The PDK used here is ASAP7 with modified .lib files: the timing, capacitance and power values were changed, while the .lef, .gds and wire RC files are unchanged. All results below are for the modified .lib, and differ from what the original PDK gives.

===== src/rtl/apb_pkg.sv =====
`default_nettype none
// ----------------------------------------------------------------------------
// apb_pkg: shared APB constants, register map addresses and bridge FSM states.
// Revision: 1.0
// ----------------------------------------------------------------------------
package apb_pkg;

   localparam int APB_ADDR_W = 2;
   localparam int APB_DATA_W = 32;

   // Register map of the downstream apb_slave block.
   localparam logic [APB_ADDR_W-1:0] ADDR_RO    = 2'b00;
   localparam logic [APB_ADDR_W-1:0] ADDR_WO    = 2'b01;
   localparam logic [APB_ADDR_W-1:0] ADDR_RW    = 2'b10;
   localparam logic [APB_ADDR_W-1:0] ADDR_FIXED = 2'b11;

   typedef enum logic [1:0] {
      ST_IDLE   = 2'd0,
      ST_SETUP  = 2'd1,
      ST_ACCESS = 2'd2
   } apb_state_e;

endpackage
`default_nettype wire


===== src/rtl/apb_timeout_counter.sv =====
`default_nettype none
// ----------------------------------------------------------------------------
// apb_timeout_counter: counts ACCESS wait cycles, flags the last allowed one.
// Revision: 1.0
// ----------------------------------------------------------------------------
module apb_timeout_counter #(
   parameter int TIMEOUT_CYCLES = 16
) (
   input  logic p_clk,
   input  logic p_reset_n,
   input  logic clear,
   input  logic wait_cycle,
   output logic expired
);

   localparam int CNT_W = (TIMEOUT_CYCLES < 2) ? 1 : $clog2(TIMEOUT_CYCLES);

   logic [CNT_W-1:0] count_q;
   logic [CNT_W-1:0] count_d;

   // Expiry fires on the TIMEOUT_CYCLES-th consecutive wait cycle.
   assign expired = wait_cycle && (count_q == CNT_W'(TIMEOUT_CYCLES - 1));

   always_comb begin
      count_d = count_q;
      if (clear) begin
         count_d = '0;
      end else if (wait_cycle && !expired) begin
         count_d = count_q + 1'b1;
      end
   end

   always_ff @(posedge p_clk or negedge p_reset_n) begin
      if (!p_reset_n) begin
         count_q <= '0;
      end else begin
         count_q <= count_d;
      end
   end

endmodule
`default_nettype wire


===== src/rtl/apb_master_bridge.sv =====
`default_nettype none
// ----------------------------------------------------------------------------
// apb_master_bridge: valid/ready command port to APB3 master (SETUP/ACCESS).
// Optional APB_TIMEOUT_EN aborts ACCESS after TIMEOUT_CYCLES wait cycles. Rev 1.0
// ----------------------------------------------------------------------------
module apb_master_bridge
   import apb_pkg::*;
#(
   parameter int ADDR_W         = APB_ADDR_W,
   parameter int DATA_W         = APB_DATA_W,
   parameter int TIMEOUT_CYCLES = 16
) (
   input  logic              p_clk,
   input  logic              p_reset_n,
   input  logic              cmd_valid,
   output logic              cmd_ready,
   input  logic              cmd_write,
   input  logic [ADDR_W-1:0] cmd_addr,
   input  logic [DATA_W-1:0] cmd_wdata,
   output logic              rsp_valid,
   output logic [DATA_W-1:0] rsp_rdata,
   output logic              rsp_err,
   output logic              p_sel,
   output logic              p_enable,
   output logic              p_write,
   output logic [ADDR_W-1:0] p_addr,
   output logic [DATA_W-1:0] p_w_data,
   input  logic              p_ready,
   input  logic [DATA_W-1:0] p_r_data,
   input  logic              p_slv_err
);

   apb_state_e        state_q, state_d;
   logic              p_sel_q, p_sel_d;
   logic              p_enable_q, p_enable_d;
   logic              p_write_q, p_write_d;
   logic [ADDR_W-1:0] p_addr_q, p_addr_d;
   logic [DATA_W-1:0] p_w_data_q, p_w_data_d;
   logic              rsp_valid_q, rsp_valid_d;
   logic              rsp_err_q, rsp_err_d;
   logic [DATA_W-1:0] rsp_rdata_q, rsp_rdata_d;
   logic              timeout_hit;

`ifdef APB_TIMEOUT_EN
   apb_timeout_counter #(
      .TIMEOUT_CYCLES(TIMEOUT_CYCLES)
   ) u_timeout (
      .p_clk      (p_clk),
      .p_reset_n  (p_reset_n),
      .clear      (state_q == ST_SETUP),
      .wait_cycle ((state_q == ST_ACCESS) && !p_ready),
      .expired    (timeout_hit)
   );
`else
   // Without the timeout option ACCESS waits for p_ready indefinitely.
   assign timeout_hit = 1'b0 && (TIMEOUT_CYCLES > 0);
`endif

   // Gated by reset so that every output reads 0 while reset is held.
   assign cmd_ready = (state_q == ST_IDLE) && p_reset_n;

   always_comb begin
      state_d     = state_q;
      p_sel_d     = p_sel_q;
      p_enable_d  = p_enable_q;
      p_write_d   = p_write_q;
      p_addr_d    = p_addr_q;
      p_w_data_d  = p_w_data_q;
      rsp_valid_d = 1'b0;
      rsp_err_d   = rsp_err_q;
      rsp_rdata_d = rsp_rdata_q;

      case (state_q)
         ST_IDLE: begin
            if (cmd_valid) begin
               p_write_d  = cmd_write;
               p_addr_d   = cmd_addr;
               p_w_data_d = cmd_wdata;
               p_sel_d    = 1'b1;
               p_enable_d = 1'b0;
               state_d    = ST_SETUP;
            end
         end
         ST_SETUP: begin
            p_enable_d = 1'b1;
            state_d    = ST_ACCESS;
         end
         ST_ACCESS: begin
            if (p_ready) begin
               p_sel_d     = 1'b0;
               p_enable_d  = 1'b0;
               state_d     = ST_IDLE;
               rsp_valid_d = 1'b1;
               rsp_err_d   = p_slv_err;
               rsp_rdata_d = p_write_q ? '0 : p_r_data;
            end else if (timeout_hit) begin
               p_sel_d     = 1'b0;
               p_enable_d  = 1'b0;
               state_d     = ST_IDLE;
               rsp_valid_d = 1'b1;
               rsp_err_d   = 1'b1;
               rsp_rdata_d = '0;
            end
         end
         default: begin
            p_sel_d    = 1'b0;
            p_enable_d = 1'b0;
            state_d    = ST_IDLE;
         end
      endcase
   end

   always_ff @(posedge p_clk or negedge p_reset_n) begin
      if (!p_reset_n) begin
         state_q     <= ST_IDLE;
         p_sel_q     <= 1'b0;
         p_enable_q  <= 1'b0;
         p_write_q   <= 1'b0;
         p_addr_q    <= '0;
         p_w_data_q  <= '0;
         rsp_valid_q <= 1'b0;
         rsp_err_q   <= 1'b0;
         rsp_rdata_q <= '0;
      end else begin
         state_q     <= state_d;
         p_sel_q     <= p_sel_d;
         p_enable_q  <= p_enable_d;
         p_write_q   <= p_write_d;
         p_addr_q    <= p_addr_d;
         p_w_data_q  <= p_w_data_d;
         rsp_valid_q <= rsp_valid_d;
         rsp_err_q   <= rsp_err_d;
         rsp_rdata_q <= rsp_rdata_d;
      end
   end

   assign p_sel     = p_sel_q;
   assign p_enable  = p_enable_q;
   assign p_write   = p_write_q;
   assign p_addr    = p_addr_q;
   assign p_w_data  = p_w_data_q;
   assign rsp_valid = rsp_valid_q;
   assign rsp_err   = rsp_err_q;
   assign rsp_rdata = rsp_rdata_q;

endmodule
`default_nettype wire


===== config.mk =====
export PLATFORM = asap7
export DESIGN_NAME = apb_master_bridge
export DESIGN_NICKNAME = d
export VERILOG_FILES = /design/src/rtl/apb_pkg.sv /design/src/rtl/apb_timeout_counter.sv /design/src/rtl/apb_master_bridge.sv
export SDC_FILE = /design/constraint.sdc
export NUM_CORES = 1
export LEC_CHECK = 0
export BUFFER_PORTS_ARGS = -buffer_cell BUFx2_ASAP7_75t_R
export CAP_MARGIN = 20
export CORE_ASPECT_RATIO = 0.7
export CORE_MARGIN = 1
export CORE_UTILIZATION = 45
export CORNER = TC
export DETAILED_ROUTE_END_ITERATION = 12
export PLACE_DENSITY = 0.82
export SLEW_MARGIN = 0
export SYNTH_ARGS = -nofsm -noshare
export SYNTH_HDL_FRONTEND = slang
export SYNTH_SLANG_ARGS = --single-unit
export TC_NLDM_LIB_FILES = /design/modified/asap7sc7p5t_AO_RVT_TT_nldm_211120.lib /design/modified/asap7sc7p5t_INVBUF_RVT_TT_nldm_220122.lib /design/modified/asap7sc7p5t_OA_RVT_TT_nldm_211120.lib /design/modified/asap7sc7p5t_SIMPLE_RVT_TT_nldm_211120.lib /design/modified/asap7sc7p5t_SEQ_RVT_TT_nldm_220123.lib

===== constraint.sdc =====
# times in ps, capacitances in fF
create_clock -name p_clk -period 150 [get_ports p_clk]
set_input_delay 30 -clock p_clk [delete_from_list [all_inputs] [get_ports p_clk]]
set_output_delay 30 -clock p_clk [all_outputs]
set_load 2 [all_outputs]

===== asap7_excerpts/config.mk =====
# Excerpt of asap7/config.mk
# The design's config.mk overrides what is set with ?=.
export DONT_USE_CELLS          = *x1p*_ASAP7* *xp*_ASAP7*
export DONT_USE_CELLS          += SDF* ICG*
export MIN_ROUTING_LAYER       ?= M2
export MIN_CLK_ROUTING_LAYER   ?= M4
export MAX_ROUTING_LAYER       ?= M7

===== asap7_excerpts/tech.lef =====
# Excerpt of asap7/lef/asap7_tech_1x_201209.lef
LAYER M1
  TYPE ROUTING ;
  DIRECTION VERTICAL ;
  PITCH 0.036 ;
  WIDTH 0.018 ;
END M1
LAYER M2
  TYPE ROUTING ;
  DIRECTION HORIZONTAL ;
  WIDTH 0.018 ;
  PITCH 0.045 0.036 ;
END M2
LAYER M3
  TYPE ROUTING ;
  DIRECTION VERTICAL ;
  PITCH 0.036 ;
  WIDTH 0.018 ;
END M3
LAYER M4
  TYPE ROUTING ;
  DIRECTION HORIZONTAL ;
  PITCH 0.048 ;
  WIDTH 0.024 ;
END M4
LAYER M5
  TYPE ROUTING ;
  DIRECTION VERTICAL ;
  PITCH 0.048 ;
  WIDTH 0.024 ;
END M5
LAYER M6
  TYPE ROUTING ;
  DIRECTION HORIZONTAL ;
  PITCH 0.064 ;
  WIDTH 0.032 ;
END M6
LAYER M7
  TYPE ROUTING ;
  DIRECTION VERTICAL ;
  PITCH 0.064 ;
  WIDTH 0.032 ;
  TYPE ROUTING ;
  DIRECTION VERTICAL ;
END M7
# Excerpt of asap7/lef/asap7sc7p5t_28_R_1x_220121a.lef
SITE asap7sc7p5t
  CLASS CORE ;
  SIZE 0.054 BY 0.270 ;
END asap7sc7p5t

===== asap7_excerpts/setRC.tcl =====
# Excerpt of asap7/setRC.tcl
# kohm/um and fF/um, for estimates until the routed wires are extracted.
set_layer_rc -layer M2 -resistance 4.62311E-02 -capacitance 1.84542E-01
set_layer_rc -layer M3 -resistance 3.63251E-02 -capacitance 1.53955E-01
set_layer_rc -layer M4 -resistance 2.03083E-02 -capacitance 1.89434E-01
set_layer_rc -layer M5 -resistance 1.93005E-02 -capacitance 1.71593E-01
set_layer_rc -layer M6 -resistance 1.18619E-02 -capacitance 1.76146E-01
set_layer_rc -layer M7 -resistance 1.25311E-02 -capacitance 1.47030E-01
set_wire_rc -signal -resistance 3.23151E-02 -capacitance 1.73323E-01
set_wire_rc -clock -resistance 5.13971E-02 -capacitance 1.44549E-01

===== asap7_excerpts/modified/cells.lib =====
/* modified .lib: these are not the original PDK's values */
/* Excerpt of the modified library that the flow read. It holds, for a selection of cell families,
   the type with the most instances after synthesis of run 1. It also covers part of the worst setup
   path after synthesis of run 1. Delay tables are given for some arcs of that path, cut to the rows
   and columns near its slews and loads. Further tables are examples, with their first few index
   points only. Units and nominal conditions, the same in each file, are given once. Other cells,
   attributes and tables are omitted. */
/* /design/modified/asap7sc7p5t_AO_RVT_TT_nldm_211120.lib (modified) */
library (asap7sc7p5t_AO_RVT_TT_nldm_211120) {
  delay_model : table_lookup;
  capacitive_load_unit (1,ff);
  leakage_power_unit : "1pW";
  time_unit : "1ps";
  voltage_unit : "1V";
  nom_voltage : 0.7;
  lu_table_template (delay_template_7x7_x1) {
    variable_1 : input_net_transition;
    variable_2 : total_output_net_capacitance;
  }
  cell (AO21x1_ASAP7_75t_R) {
    area : 0.08748;
    leakage_power () {
      value : 69.1598;
    }
    pin (Y) {
      direction : output;
      function : "(A1 * A2) + (B)";
      max_capacitance : 46.08;
      timing () {
        related_pin : "A2";
        timing_sense : positive_unate;
        timing_type : combinational;
        cell_rise (delay_template_7x7_x1) {
          index_1 ("10, 20");
          index_2 ("0.72, 1.44");
          values ( \
            "10.4476, 12.3256", \
            "12.0972, 13.9682" \
          );
        }
      }
    }
    pin (A1) {
      direction : input;
      capacitance : 0.405898;
      rise_capacitance : 0.405898;
      fall_capacitance : 0.39966;
    }
    pin (A2) {
      direction : input;
      capacitance : 0.416115;
      rise_capacitance : 0.416115;
      fall_capacitance : 0.415815;
    }
    pin (B) {
      direction : input;
      capacitance : 0.416638;
      rise_capacitance : 0.412092;
      fall_capacitance : 0.416638;
    }
  }
}
/* /design/modified/asap7sc7p5t_INVBUF_RVT_TT_nldm_220122.lib (modified) */
library (asap7sc7p5t_INVBUF_RVT_TT_nldm_211120) {
  lu_table_template (delay_template_7x7_x1) {
    variable_1 : input_net_transition;
    variable_2 : total_output_net_capacitance;
  }
  power_lut_template (power_template_7x7_x1) {
    variable_1 : input_transition_time;
    variable_2 : total_output_net_capacitance;
  }
  cell (BUFx3_ASAP7_75t_R) {
    area : 0.08748;
    leakage_power () {
      value : 104.364;
    }
    pin (Y) {
      direction : output;
      function : "A";
      max_capacitance : 92.16;
      timing () {
        related_pin : "A";
        timing_sense : positive_unate;
        timing_type : combinational;
        cell_rise (delay_template_7x7_x1) {
          index_1 ("5, 10, 20");
          index_2 ("1.44, 2.88, 5.76");
          values ( \
            "9.20154, 10.6458, 13.1786", \
            "10.2648, 11.7019, 14.2331", \
            "12.2396, 13.6624, 16.1766" \
          );
        }
      }
      internal_power () {
        related_pin : "A";
        rise_power (power_template_7x7_x1) {
          index_1 ("5, 10, 20");
          index_2 ("1.44, 2.88, 5.76");
          values ( \
            "0.199629, 0.207981, 0.216968", \
            "0.196325, 0.203911, 0.212822", \
            "0.190634, 0.196071, 0.201254" \
          );
        }
      }
    }
    pin (A) {
      direction : input;
      capacitance : 0.440713;
      rise_capacitance : 0.440713;
      fall_capacitance : 0.440696;
    }
  }
  cell (INVx1_ASAP7_75t_R) {
    area : 0.04374;
    leakage_power () {
      value : 37.8575;
    }
    pin (Y) {
      direction : output;
      function : "!A";
      max_capacitance : 46.08;
      timing () {
        related_pin : "A";
        timing_sense : negative_unate;
        timing_type : combinational;
        cell_rise (delay_template_7x7_x1) {
          index_1 ("5, 10");
          index_2 ("0.72, 1.44");
          values ( \
            "3.72986, 5.31428", \
            "4.69765, 6.27259" \
          );
        }
      }
    }
    pin (A) {
      direction : input;
      capacitance : 0.60133;
      rise_capacitance : 0.60133;
      fall_capacitance : 0.601058;
    }
  }
}
/* /design/modified/asap7sc7p5t_OA_RVT_TT_nldm_211120.lib (modified) */
library (asap7sc7p5t_OA_RVT_TT_nldm_211120) {
  lu_table_template (delay_template_7x7_x1) {
    variable_1 : input_net_transition;
    variable_2 : total_output_net_capacitance;
  }
  power_lut_template (power_template_7x7_x1) {
    variable_1 : input_transition_time;
    variable_2 : total_output_net_capacitance;
  }
  cell (OA21x2_ASAP7_75t_R) {
    area : 0.10206;
    leakage_power () {
      value : 179.6;
    }
    pin (Y) {
      direction : output;
      function : "(A1 * B) + (A2 * B)";
      max_capacitance : 92.16;
      timing () {
        related_pin : "A1";
        timing_sense : positive_unate;
        timing_type : combinational;
        cell_rise (delay_template_7x7_x1) {
          index_1 ("5, 10, 20");
          index_2 ("1.44, 2.88, 5.76");
          values ( \
            "17.0383, 20.0173, 25.1878", \
            "18.2668, 21.2438, 26.4079", \
            "20.9408, 23.8726, 29.0458" \
          );
        }
      }
      internal_power () {
        related_pin : "B";
        when : "(!A1 * A2)";
        rise_power (power_template_7x7_x1) {
          index_1 ("5, 10, 20");
          index_2 ("1.44, 2.88");
          values ( \
            "0.132157, 0.138543", \
            "0.129339, 0.135533", \
            "0.126155, 0.129023" \
          );
        }
      }
    }
    pin (A1) {
      direction : input;
      capacitance : 0.549137;
      rise_capacitance : 0.541674;
      fall_capacitance : 0.549137;
    }
    pin (A2) {
      direction : input;
      capacitance : 0.579042;
      rise_capacitance : 0.578085;
      fall_capacitance : 0.579042;
    }
    pin (B) {
      direction : input;
      capacitance : 0.566927;
      rise_capacitance : 0.566927;
      fall_capacitance : 0.55946;
    }
  }
}
/* /design/modified/asap7sc7p5t_SIMPLE_RVT_TT_nldm_211120.lib (modified) */
library (asap7sc7p5t_SIMPLE_RVT_TT_nldm_211120) {
  lu_table_template (delay_template_7x7_x1) {
    variable_1 : input_net_transition;
    variable_2 : total_output_net_capacitance;
  }
  cell (AND2x2_ASAP7_75t_R) {
    area : 0.08748;
    leakage_power () {
      value : 143.795;
    }
    pin (Y) {
      direction : output;
      function : "(A * B)";
      max_capacitance : 92.16;
    }
    pin (A) {
      direction : input;
      capacitance : 0.449493;
      rise_capacitance : 0.449493;
      fall_capacitance : 0.437196;
    }
    pin (B) {
      direction : input;
      capacitance : 0.489479;
      rise_capacitance : 0.489203;
      fall_capacitance : 0.489479;
    }
  }
  cell (AND3x1_ASAP7_75t_R) {
    area : 0.08748;
    pin (Y) {
      direction : output;
      function : "(A * B * C)";
      max_capacitance : 46.08;
      timing () {
        related_pin : "A";
        timing_sense : positive_unate;
        timing_type : combinational;
        cell_rise (delay_template_7x7_x1) {
          index_1 ("5, 10");
          index_2 ("0.72, 1.44");
          values ( \
            "15.1132, 17.7231", \
            "16.0073, 18.6498" \
          );
        }
      }
    }
    pin (A) {
      direction : input;
      capacitance : 0.548472;
      rise_capacitance : 0.547865;
      fall_capacitance : 0.548472;
    }
    pin (B) {
      direction : input;
      capacitance : 0.514304;
      rise_capacitance : 0.514304;
      fall_capacitance : 0.503224;
    }
    pin (C) {
      direction : input;
      capacitance : 0.51363;
      rise_capacitance : 0.51363;
      fall_capacitance : 0.501528;
    }
  }
  cell (NAND2x2_ASAP7_75t_R) {
    area : 0.1458;
    leakage_power () {
      value : 135.029;
    }
    pin (Y) {
      direction : output;
      function : "(!A) + (!B)";
      max_capacitance : 92.16;
      timing () {
        related_pin : "A";
        timing_sense : negative_unate;
        timing_type : combinational;
        cell_rise (delay_template_7x7_x1) {
          index_1 ("5, 10");
          index_2 ("1.44, 2.88");
          values ( \
            "9.7926, 12.6769", \
            "11.4014, 14.2464" \
          );
        }
      }
    }
    pin (A) {
      direction : input;
      capacitance : 1.99893;
      rise_capacitance : 1.99893;
      fall_capacitance : 1.92144;
    }
    pin (B) {
      direction : input;
      capacitance : 2.1211;
      rise_capacitance : 2.11967;
      fall_capacitance : 2.1211;
    }
  }
  cell (NOR2x1_ASAP7_75t_R) {
    area : 0.08748;
    leakage_power () {
      value : 58.2646;
    }
    pin (Y) {
      direction : output;
      function : "(!A * !B)";
      max_capacitance : 46.08;
      timing () {
        related_pin : "A";
        timing_sense : negative_unate;
        timing_type : combinational;
        cell_rise (delay_template_7x7_x1) {
          index_1 ("5, 10");
          index_2 ("0.72, 1.44, 2.88");
          values ( \
            "5.88756, 7.66735, 11.1736", \
            "6.84139, 8.63524, 12.1597" \
          );
        }
      }
    }
    pin (A) {
      direction : input;
      capacitance : 0.761034;
      rise_capacitance : 0.732445;
      fall_capacitance : 0.761034;
    }
    pin (B) {
      direction : input;
      capacitance : 0.773057;
      rise_capacitance : 0.773057;
      fall_capacitance : 0.77118;
    }
  }
  cell (OR3x1_ASAP7_75t_R) {
    area : 0.08748;
    leakage_power () {
      value : 84.9564;
    }
    pin (Y) {
      direction : output;
      function : "(A) + (B) + (C)";
      max_capacitance : 46.08;
      timing () {
        related_pin : "A";
        timing_sense : positive_unate;
        timing_type : combinational;
        cell_rise (delay_template_7x7_x1) {
          index_1 ("5, 10");
          index_2 ("0.72, 1.44, 2.88");
          values ( \
            "12.7725, 15.7104, 21.2935", \
            "14.3812, 17.3135, 22.9054" \
          );
        }
      }
    }
    pin (A) {
      direction : input;
      capacitance : 0.520528;
      rise_capacitance : 0.520528;
      fall_capacitance : 0.518683;
    }
    pin (B) {
      direction : input;
      capacitance : 0.486695;
      rise_capacitance : 0.476734;
      fall_capacitance : 0.486695;
    }
    pin (C) {
      direction : input;
      capacitance : 0.486946;
      rise_capacitance : 0.476056;
      fall_capacitance : 0.486946;
    }
  }
  cell (TIEHIx1_ASAP7_75t_R) {
    area : 0.04374;
    leakage_power () {
      value : 0.675161;
    }
    pin (H) {
      direction : output;
      function : "1";
    }
  }
}
/* /design/modified/asap7sc7p5t_SEQ_RVT_TT_nldm_220123.lib (modified) */
library (asap7sc7p5t_SEQ_RVT_TT_nldm_220123) {
  lu_table_template (delay_template_7x7) {
    variable_1 : input_net_transition;
    variable_2 : total_output_net_capacitance;
  }
  power_lut_template (passive_power_template_7x1) {
    variable_1 : input_transition_time;
  }
  cell (DFFASRHQNx1_ASAP7_75t_R) {
    area : 0.37908;
    leakage_power () {
      value : 259.7;
    }
    pin (QN) {
      direction : output;
      function : "IQN";
      max_capacitance : 46.08;
      timing () {
        related_pin : "CLK";
        timing_sense : non_unate;
        timing_type : rising_edge;
        cell_rise (delay_template_7x7) {
          index_1 ("5, 10");
          index_2 ("1.44, 2.88, 5.76");
          values ( \
            "46.8723, 53.9513, 65.6602", \
            "48.3023, 55.3862, 67.0959" \
          );
        }
      }
    }
    pin (CLK) {
      direction : input;
      capacitance : 0.481415;
      rise_capacitance : 0.481415;
      fall_capacitance : 0.47954;
      internal_power () {
        when : "(!D * !RESETN * !SETN * !QN)";
        rise_power (passive_power_template_7x1) {
          index_1 ("5, 10, 20");
          values ( \
            "0.202931, 0.200722, 0.197013" \
          );
        }
      }
    }
    pin (D) {
      direction : input;
      capacitance : 0.584146;
      rise_capacitance : 0.584146;
      fall_capacitance : 0.581105;
    }
    pin (RESETN) {
      direction : input;
      capacitance : 0.769382;
      rise_capacitance : 0.769382;
      fall_capacitance : 0.766817;
    }
    pin (SETN) {
      direction : input;
      capacitance : 1.12263;
      rise_capacitance : 1.12033;
      fall_capacitance : 1.12263;
    }
    ff (IQN,IQNN) {
      clear : "!SETN";
      clocked_on : "CLK";
      next_state : "!D";
      preset : "!RESETN";
    }
  }
}

Results with the modified .lib:
---- Use of the excerpt's cells after synthesis of run 1 ----
instances and area
  cell             number  total area (um^2)
  INVx1            73      3.193
  DFFASRHQNx1      72      27.294
  BUFx3            37      3.237
  AO21x1           36      3.149
  OA21x2           34      3.470
  NOR2x1           34      2.974
  OR3x1            33      2.887
  AND2x2           32      2.799
  AND3x1           4       0.350
  NAND2x2          1       0.146
  TIEHIx1          1       0.044
  other types (7)  26      3.426
  total            383     52.969

---- Worst setup path after synthesis of run 1, arc by arc ----
No wires, ideal clock.
start of the path
  path kind ............................... reg-to-reg
  clock arrival at the launching flip-flop .. 0.0 ps
arc by arc
  cell         pins       edge in and out  input transition (ps)  load capacitance (fF)  arc delay (ps)  output arrival (ps)
  DFFASRHQNx1  CLK to QN  rise to rise     0.0                    2.00                   48.2            48.2
  BUFx6f       A to Y     rise to rise     26.0                   4.79                   13.7            61.9
  AND3x1       A to Y     rise to rise     7.1                    0.84                   15.9            77.8
  BUFx6f       A to Y     rise to rise     9.6                    8.38                   12.4            90.2
  BUFx2        A to Y     rise to rise     9.9                    4.16                   15.0            105.2
  AO21x1       A2 to Y    rise to rise     13.3                   0.44                   10.3            115.4
  BUFx3        A to Y     rise to rise     5.0                    0.58                   8.3             123.7
at the end point
  data arrival time ....................... 123.7 ps
  required time ........................... 135.1 ps
  slack ................................... 11.3 ps

Results with the modified .lib:
==> results.json, run 1 <==
{
  "status": "finished clean",
  "die_h_um": 11.1,
  "gp_congestion": 0.561,
  "place_area_um2": 63.5,
  "comb_power_share_pct": 51.6,
  "yosysWarnings": 1,
  "setup_violations": 0,
  "wirelength_um": 1090,
  "nets": 640,
  "whs_ps": 2.61,
  "io-pin-count": 144,
  "vias_per_cell": 5.82,
  "critical_path_class": "flip-flop to primary output",
  "hold_viol_final": 0,
  "slew_headroom_pct": 56.7,
  "rows": 33,
  "hp-start": "cmd_wdata[11]",
  "die_area_um2": 166,
  "portBuffers": 143,
  "highest_layer": "M5",
  "cts_tree": "built",
  "p_clk_share_pct": 14.2,
  "skew_ps": 2.20,
  "diodes": 0,
  "drv_slew": 0,
  "hold_path_class": "primary input to flip-flop",
  "r2r_cells": 6,
  "cts_made_buffers": 9,
  "arrival_ps": 119,
  "avgSynthCellArea_um2": 0.138,
  "power.leakage_nw": 32.9,
  "globalRouteOverflowTotal": 0,
  "place_ws_ps": 12.8,
  "cts.clk_slew.worst_paths_ps": 15,
  "dr.pass1.iters": 2,
  "worstPathRequired_ps": 120,
  "timing.rr.end": "rsp_rdata[13]$_DFFE_PN0P_",
  "cts_max_level": 3,
  "seqPwrFrac_pct": 34.2,
  "ys_ff_latch": 72,
  "syn_area_um2": 53.0,
  "syn_inst": 383,
  "grt_max_degree": 73,
  "via_count": 3716,
  "syn2layout_area_growth_pct": 25.8,
  "fmax_mhz": 6720,
  "power.internal_mw": 1.51,
  "grt_pass1_vias": 3557,
  "cts_root_buffer": "BUFx4",
  "route.m4.wl_um": 155,
  "start_util_pct": 46.1,
  "peakVddDrop_mv": 8.81,
  "period_share_pct": 99.2,
  "ant_nets": 0,
  "endpoint_kind": "primary output",
  "max-clock-path-buffers": 2,
  "setup_slack_ps": 1.20,
  "cap_violations": 0,
  "synthDistinctLibCells": 18,
  "switching_share_pct": 41.1,
  "fp.coreArea_um2": 115,
  "dp_hpwl_um": 790,
  "cts_num_sinks": 72,
  "drc_errors": 0,
  "reg2reg_from": "state_q[0]$_DFFE_PN0P_",
  "grt_pass1_wl_um": 1710,
  "reg2reg_slack_ps": 3,
  "design_area_um2": 66.6,
  "dr_wl_m3_um": 461,
  "fin_crit_ps": 149,
  "grt_usage_pct": 8.17,
  "crit_path_start": "p_enable$_DFFE_PN0P_",
  "clk_latency_ps": 35,
  "setup.worst_path.start_class": "flip-flop",
  "synth_top_area_share_pct": 51.5,
  "holdPathStages": 2,
  "synth_seq_area_share_pct": 51.5,
  "rsz0062_at_grt": "yes",
  "die_w_um": 15.0,
  "hold_end": "p_w_data[11]$_DFFE_PN0P_",
  "wl_per_cell_um": 1.70,
  "drt_iter0_drc": 101,
  "wl_m2_um": 401,
  "drive_above_1_share_pct": 43.5,
  "power_density_nw_per_um2": 38500,
  "tightest_slew_ps": 138,
  "p_switching_mw": 1.05,
  "crit_path_max_fanout": 4,
  "yosysTopAreaCell": "DFFASRHQNx1",
  "ys_top_cells_by_area": "DFFASRHQNx1 52%, OA21x2 6.6%, BUFx3 6.1%, INVx1 6.0%, AO21x1 5.9%"
}
## cell type report
type	instances	area (um2)
Clock buffer	12	1.65
Tie cell	72	3.15
Sequential cell	72	27.3
Multi-Input combinational cell	176	16.0
Clock inverter	4	0.306
Timing Repair Buffer	163	13.1
Fill cell	585	48.3
Tap cell	66	1.92
Inverter	74	3.27
## what timing repair did
action | 4_1_cts | 5_1_grt
endpoints found under the setup margin | 2 | 28
endpoints found under the hold margin | 0 | 6
hold buffers | 0 | 5
pin swaps | 0 | 3
gates resized for setup | 1 | 5
gates cloned | 1 | 0
setup buffers | 4 | 0
## cell usage after synthesis
library cell / number
AND2x2: 32
AND3x1: 4
AO21x1: 36
AO32x1: 1
BUFx12f: 3
BUFx2: 7
BUFx3: 37
BUFx4f: 1
BUFx6f: 12
DFFASRHQNx1: 72
INVx1: 73
INVx2: 1
NAND2x1: 1
NAND2x2: 1
NOR2x1: 34
OA21x2: 34
OR3x1: 33
TIEHIx1: 1
## through the flow
stage	power [mW]	util [%]	TNS (ps)	cells
2_1_floorplan	2.00	-	0	454
3_5_place_dp	2.17	55.2	0	613
4_1_cts	2.57	57.5	0	634
3_3_place_gp	2.14	55.2	0	613
5_1_grt	2.69	58.0	-3.25	639
6_report	2.56	58.0	0	639
## cell families after synthesis
kind of cell	Yosys count	synth area share (%)
and+or+nand+nor	105	17.5
DFF	72	51.5
AOI/OAI and AO/OA	71	12.7
other	1	0.0826
buffers and inverters	134	18.2
## metal layers
| metal | GRT usage [%] | vias up |
|---|---|---|
| M4 | 5.20 | 81 |
| M1 | - | 1425 |
| M5 | 3.31 | 0 |
| M2 | 17.9 | 1912 |
| M3 | 14.3 | 298 |
| M7 | 0 | - |
| M6 | 0 | 0 |
## layout by cell type (no fill, tap or decap)
cell type / Yosys / routed
AO21x1: 36 / 36
OR3x1: 33 / 33
NAND2x2: 1 / 1
BUFx3: 37 / 3
NOR2x1: 34 / 34
INVx4: 0 / 1
AND3x1: 4 / 3
INVx1: 73 / 72
INVx3: 0 / 3
BUFx12f: 3 / 1
AND3x2: 0 / 1
NAND2x1: 1 / 1
OA21x2: 34 / 34
BUFx6f: 12 / 13
INVx2: 1 / 2
BUFx2: 7 / 146
BUFx16f: 0 / 1
TIEHIx1: 1 / 72
BUFx10: 0 / 2
BUFx4: 0 / 9
AND2x2: 32 / 32
DFFASRHQNx1: 72 / 72
AO32x1: 1 / 1
## registers in the layout, summed over array words and instances, names as in the netlist
name	count
rsp_err	1
state_q	1
p_addr	2
p_sel	1
rsp_valid	1
p_enable	1
p_write	1
p_w_data	32
rsp_rdata	32
## how the worst max path moves through the flow
stage / to / slack (ps) / cells after the start
after floorplan: p_addr[0]$_DFFE_PN0P_ / 11 / 6
after global placement: p_w_data[18]$_DFFE_PN0P_ / 14 / 5
after detailed placement: rsp_rdata[20]$_DFFE_PN0P_ / 13 / 5
after CTS: cmd_ready / 0.2 / 3
after global routing: cmd_ready / -3 / 3
final: cmd_ready / 1 / 3
## critical path, stage by stage, from the launching register on
cell and delay, ps:
DFFASRHQNx1 46, BUFx6f 12, AND3x1 15, BUFx3 11
## power by group through the flow
stage | Combinational (mW) | Sequential, mW | Clock, mW
6_report | 1.32 | 0.878 | 0.364
2_1_floorplan | 1.13 | 0.869 | 0
4_1_cts | 1.32 | 0.880 | 0.369
3_3_place_gp | 1.26 | 0.879 | 0
3_5_place_dp | 1.28 | 0.885 | 0
5_1_grt | 1.40 | 0.895 | 0.389
Power figures use the tool's default switching activity.
==> inputs of run 2 (changes only) <==
--- a/config.mk
+++ b/config.mk
@@ -13,6 +13,7 @@
 export CORNER = TC
 export DETAILED_ROUTE_END_ITERATION = 12
 export PLACE_DENSITY = 0.82
+export SETUP_SLACK_MARGIN = 20.0
 export SLEW_MARGIN = 0
 export SYNTH_ARGS = -nofsm -noshare
 export SYNTH_HDL_FRONTEND = slang
Results with the modified .lib:
==> run 2 against run 1 <==
Compared with the run above:
- clock power decreased by 2%
- design area increased by 26%
- combinational power increased by 60%
- sequential share of layout area decreased by 8.4 points
- power increased by 31%
- via count increased by 15%
- sequential power increased by 1%
- largest cell class is now buffers
- routed wire length increased by 28%
- maximum frequency decreased by 5.9%
- the flow now finishes with violations (hold timing, setup timing)
- clock-buffer cell count decreased by 1
==> results.json, run 2 (synthesized netlist as in run 1, its figures left out) <==
{
  "status": "complete, but fails checks",
  "violations": "hold timing, setup timing",
  "dr.pass1.iters": 3,
  "period_share_pct": 105,
  "wl_per_cell_um": 1.93,
  "ant_nets": 0,
  "fmax_mhz": 6330,
  "tightest_slew_ps": 120,
  "endpoint_kind": "primary output",
  "fillers": 524,
  "cap_violations": 0,
  "slew_headroom_pct": 62.6,
  "hold_viol_final": 7,
  "timing.rr.end": "rsp_rdata[6]$_DFFE_PN0P_",
  "rsz0062_at_grt": "yes",
  "mostFrequentLayoutCells": "83 x BUFx2, 75 x BUFx6f, 72 x INVx1, 72 x DFFASRHQNx1, 72 x TIEHIx1",
  "max-clock-path-buffers": 2,
  "nets": 724,
  "start_util_pct": 46.1,
  "r2r_cells": 8,
  "arrival_ps": 128,
  "peakVddDrop_mv": 10.3,
  "drive_above_1_share_pct": 56.2,
  "setup_violations": 44,
  "power_density_nw_per_um2": 40100,
  "cts_tree": "built",
  "comb_power_share_pct": 62.9,
  "drv_slew": 0,
  "gp_congestion": 0.555,
  "cts_max_level": 3,
  "clk_latency_ps": 36,
  "whs_ps": -4.09,
  "critical_path_class": "flip-flop to primary output",
  "grt_max_degree": 73,
  "portBuffers": 143,
  "die_h_um": 11.1,
  "hold_path_class": "primary input to async pin",
  "grt_pass1_vias": 4247,
  "skew_ps": 3.06,
  "switching_share_pct": 38.7,
  "syn2layout_area_growth_pct": 58.2,
  "worstPathRequired_ps": 120,
  "drc_errors": 0,
  "setup.worst_path.start_class": "flip-flop",
  "fin_crit_ps": 158,
  "p_clk_share_pct": 10.6,
  "cts_made_buffers": 9,
  "rows": 33,
  "vias_per_cell": 5.90,
  "diodes": 0,
  "fin_tns_setup_ps": -141,
  "finalPower_mw": 3.36,
  "setup_slack_ps": -8.07,
  "power.leakage_nw": 47.5,
  "final_common_cell": "BUFx2",
  "wirelength_um": 1400,
  "drt_iter0_drc": 67,
  "power.internal_mw": 2.06,
  "via_count": 4266,
  "fp.coreArea_um2": 115,
  "die_area_um2": 166,
  "cts.clk_slew.worst_paths_ps": 16,
  "cts_num_sinks": 72,
  "io-pin-count": 144,
  "reg2reg_from": "state_q[0]$_DFFE_PN0P_",
  "grt_pass1_wl_um": 2060,
  "p_switching_mw": 1.30,
  "dp_hpwl_um": 818,
  "grt_usage_pct": 9.83,
  "reg2reg_slack_ps": -5,
  "globalRouteOverflowTotal": 0,
  "crit_path_max_fanout": 3,
  "cts_root_buffer": "BUFx4",
  "seqPwrFrac_pct": 26.5,
  "die_w_um": 15.0
}
run 2: cell count changes in the layout (fill, tap and decap cells not counted), sizes merged:
cell	delta
BUF	+83
CKINVDC	+1
run 2: cell type report:
type	count	area, um2	area share, %
Clock buffer	11	1.36	1.62
Multi-Input combinational cell	176	18.4	22.0
Inverter	74	3.30	3.93
Tap cell	66	1.92	2.30
Sequential cell	72	27.3	32.6
Timing Repair Buffer	247	27.7	33.0
Tie cell	72	3.15	3.76
Clock inverter	5	0.671	0.801
run 2: worst max path at each step:
stage	from	end	slack, ps
2_1_floorplan	p_enable$_DFFE_PN0P_	p_w_data[10]$_DFFE_PN0P_	16
3_3_place_gp	p_enable$_DFFE_PN0P_	rsp_rdata[3]$_DFFE_PN0P_	6
3_5_place_dp	p_enable$_DFFE_PN0P_	rsp_rdata[9]$_DFFE_PN0P_	5
4_1_cts	p_enable$_DFFE_PN0P_	cmd_ready	-7
5_1_grt	p_enable$_DFFE_PN0P_	cmd_ready	-12
6_report	p_enable$_DFFE_PN0P_	cmd_ready	-8
run 2: repair_timing:
item                                    4_1_cts  5_1_grt
pin swaps                                    47       40
endpoints found under the setup margin      137      143
hold buffers                                  0       12
resized for setup                           158       11
endpoints found under the hold margin         0       12
setup buffers                                35       25
cloned                                       15        3
run 2: through the flow:
stage	hold slack, ps	setup slack [ps]	cells	cell area [um2]	utilization, %
CTS	1.07	-7.23	683	78.5	68.3
floorplan	12.4	15.7	454	56.5	-
finish	-4.09	-8.07	723	83.8	72.9
global placement	41.1	5.96	617	64.1	55.8
detailed placement	41.2	4.96	617	64.1	55.8
global route	-0.305	-11.9	723	83.8	72.9
run 2: power by group through the flow:
stage               clock, mW  combinational [mW]  sequential (mW)
floorplan                   0                1.15            0.870
global placement            0                1.28            0.889
detailed placement          0                1.30            0.893
CTS                     0.357                1.88            0.898
global route            0.375                2.21            0.906
finish                  0.357                2.11            0.891
run 2: worst max-delay path, cell delays in order, from the launching register on:
cell	delay, ps
DFFASRHQNx1	52
BUFx6f	12
AND3x1	16
BUFx3	11
run 2: per-layer routing:
metal	track usage [%]	vias to the layer above	wire length, um
M1	-	1593	-
M2	20.7	2248	475
M3	19.6	326	689
M4	3.59	99	141
M5	4.49	0	89
M6	0	0	0
M7	0	-	0
==> inputs of run 3 (changes only) <==
--- a/config.mk
+++ b/config.mk
@@ -6,13 +6,13 @@
 export NUM_CORES = 1
 export LEC_CHECK = 0
 export BUFFER_PORTS_ARGS = -buffer_cell BUFx2_ASAP7_75t_R
-export CAP_MARGIN = 20
 export CORE_ASPECT_RATIO = 0.7
 export CORE_MARGIN = 1
 export CORE_UTILIZATION = 45
 export CORNER = TC
 export DETAILED_ROUTE_END_ITERATION = 12
 export PLACE_DENSITY = 0.82
+export REMOVE_ABC_BUFFERS = 1
 export SETUP_SLACK_MARGIN = 20.0
 export SLEW_MARGIN = 0
 export SYNTH_ARGS = -nofsm -noshare
Results with the modified .lib:
==> run 3 against run 2 <==
Compared with the run above:
- clock skew fell by 0.59 ps
- clock power fell by 4%
- worst hold slack improved by 6.0 ps
- maximum frequency rose by 3.7%
- power fell by 6.1%
- non-clock buffer count fell by 34
- combinational power fell by 9%
- the flow finishes with violations (setup timing)
- design area fell by 6.4%
- flip-flop and latch count did not move
- sequential share of layout area rose by 2.2 points
==> results.json, run 3 (synthesized netlist as in run 1, its figures left out) <==
{
  "drc_errors": 0,
  "die_w_um": 15.0,
  "dr.pass1.iters": 2,
  "final_common_cell": "BUFx2",
  "nets": 690,
  "dp_hpwl_um": 780,
  "worstPathRequired_ps": 171,
  "die_area_um2": 166,
  "peakVddDrop_mv": 8.78,
  "power.leakage_nw": 42.8,
  "syn2layout_area_growth_pct": 48.0,
  "timing.rr.end": "p_write$_DFFE_PN0P_",
  "slew_headroom_pct": 69.5,
  "slowest_delay_ps": 52,
  "fmax_mhz": 6560,
  "drt_iter0_drc": 43,
  "fin_tns_setup_ps": -14.8,
  "endpoint_kind": "flip-flop",
  "skew_ps": 2.46,
  "via_count": 4023,
  "reg2reg_from": "p_enable$_DFFE_PN0P_",
  "grt_max_degree": 72,
  "dpl.cell_count": 615,
  "cap_violations": 0,
  "start_util_pct": 46.1,
  "tightest_slew_ps": 97.7,
  "wl_per_cell_um": 1.77,
  "crit_path_frequent_cell": "BUFx12f",
  "max-clock-path-buffers": 2,
  "slowest_stage": "DFFASRHQNx1",
  "io-pin-count": 144,
  "fillers": 515,
  "clk_latency_ps": 35,
  "period_share_pct": 102,
  "multi_input_area_um2": 18.1,
  "grt_usage_pct": 8.20,
  "hold_end": "p_w_data[2]$_DFFE_PN0P_",
  "drv_slew": 0,
  "mostFrequentLayoutCells": "76 x BUFx2, 72 x INVx1, 72 x DFFASRHQNx1, 72 x TIEHIx1, 70 x BUFx3",
  "hold_viol_final": 0,
  "rsz0062_at_grt": "yes",
  "fin_crit_ps": 152,
  "gp_congestion": 0.564,
  "setup.worst_path.start_class": "flip-flop",
  "status": "complete, but fails checks",
  "arrival_ps": 173,
  "fp.coreArea_um2": 115,
  "critical_path_class": "flip-flop to flip-flop",
  "grt_pass1_vias": 3724,
  "cts_num_sinks": 72,
  "worstPathCellList": "BUFx6f -> BUFx6f -> AND3x4 -> BUFx12f -> BUFx12f -> BUFx12f -> NOR2x2 -> AO21x1",
  "ant_nets": 0,
  "fin_cells": 689,
  "cts_max_level": 3,
  "violations": "setup timing",
  "diodes": 0,
  "register_area_um2": 27.3,
  "cts_root_buffer": "BUFx4",
  "portBuffers": 143,
  "cts_made_buffers": 9,
  "cts.clk_slew.worst_paths_ps": 15,
  "hold_path_class": "primary input to flip-flop",
  "setup_slack_ps": -2.46,
  "die_h_um": 11.1,
  "reg2reg_slack_ps": -2,
  "hp-start": "cmd_wdata[2]",
  "cts_tree": "built",
  "setup_violations": 17,
  "r2r_cells": 8,
  "globalRouteOverflowTotal": 0,
  "power_density_nw_per_um2": 40200,
  "crit_path_max_fanout": 5,
  "grt_pass1_wl_um": 1740,
  "wirelength_um": 1220,
  "holdPathStages": 2,
  "rows": 33,
  "drive_above_1_share_pct": 53.6,
  "vias_per_cell": 5.84
}
==> run 3: cell types whose count changed in the layout (fill, tap and decap cells not counted), moves of 3 or more <==
cell,delta
AND2x4,-3
AND2x2,+3
BUFx12f,-4
BUFx2,-7
BUFx6f,-23
BUFx10,+3
==> run 3: power by group <==
group / internal, mW / switching (mW)
Sequential: 0.751 / 0.140
Combinational: 1.04 / 0.880
Clock: 0.140 / 0.204
Total: 1.93 / 1.22
==> run 3: repair_timing <==
item / CTS / global route
cloned: 3 / 7
endpoints found under the setup margin: 135 / 141
pin swaps: 5 / 21
resized for setup: 123 / 21
hold endpoints to repair: 1 / 2
setup buffers: 13 / 31
hold buffers: 2 / 2
==> run 3: cell type report <==
cell class | count | area share, %
Timing Repair Buffer | 213 | 29.1
Tie cell | 72 | 4.02
Clock inverter | 4 | 0.428
Multi-Input combinational cell | 176 | 23.1
Sequential cell | 72 | 34.8
Inverter | 74 | 4.18
Clock buffer | 12 | 1.84
Tap cell | 66 | 2.45
==> run 3: worst max-delay path by stage <==
stage	slack (ps)	cells past startpoint	end	from
detailed placement	4	4	rsp_rdata[31]$_DFFE_PN0P_	p_enable$_DFFE_PN0P_
CTS	-0.8	3	cmd_ready	state_q[0]$_DFFE_PN0P_
floorplan	-171	2	p_w_data[18]$_DFFE_PN0P_	p_enable$_DFFE_PN0P_
finish	-2	8	p_write$_DFFE_PN0P_	p_enable$_DFFE_PN0P_
global route	-6	3	cmd_ready	state_q[0]$_DFFE_PN0P_
global placement	6	4	rsp_rdata[4]$_DFFE_PN0P_	p_enable$_DFFE_PN0P_
==> run 3: through the flow <==
step                hold slack (ps)  util, %  worst slack (ps)  cell area [um2]  total power, mW
finish                         1.87     68.2             -2.46             78.4             3.15
global route                 0.0286     68.2             -5.64             78.4             3.28
CTS                            1.05     62.7            -0.831             72.1             2.86
detailed placement             22.8     55.5              3.63             63.8             2.18
global placement               22.7     55.5              6.46             63.8             2.15
floorplan                      12.4        -              -171             49.7             1.73
==> run 3: routing by layer <==
| metal | wire length, um | vias to the layer above | share of wire [%] | global-route usage [%] |
|---|---|---|---|---|
| M7 | 0 | - | 0 | 0 |
| M6 | 0 | 0 | 0 | 0 |
| M5 | 74 | 0 | 6.1 | 3.63 |
| M4 | 154 | 84 | 13 | 4.26 |
| M3 | 558 | 313 | 46 | 15.0 |
| M2 | 429 | 2101 | 35 | 17.8 |
| M1 | - | 1525 | - | - |
==> run 3: worst max-delay path, delay by kind of cell (launching register included) <==
kind	cells	cell delay, ps
compound gates	1	8
buf+inv	5	54
flops	1	52
simple gates	2	21
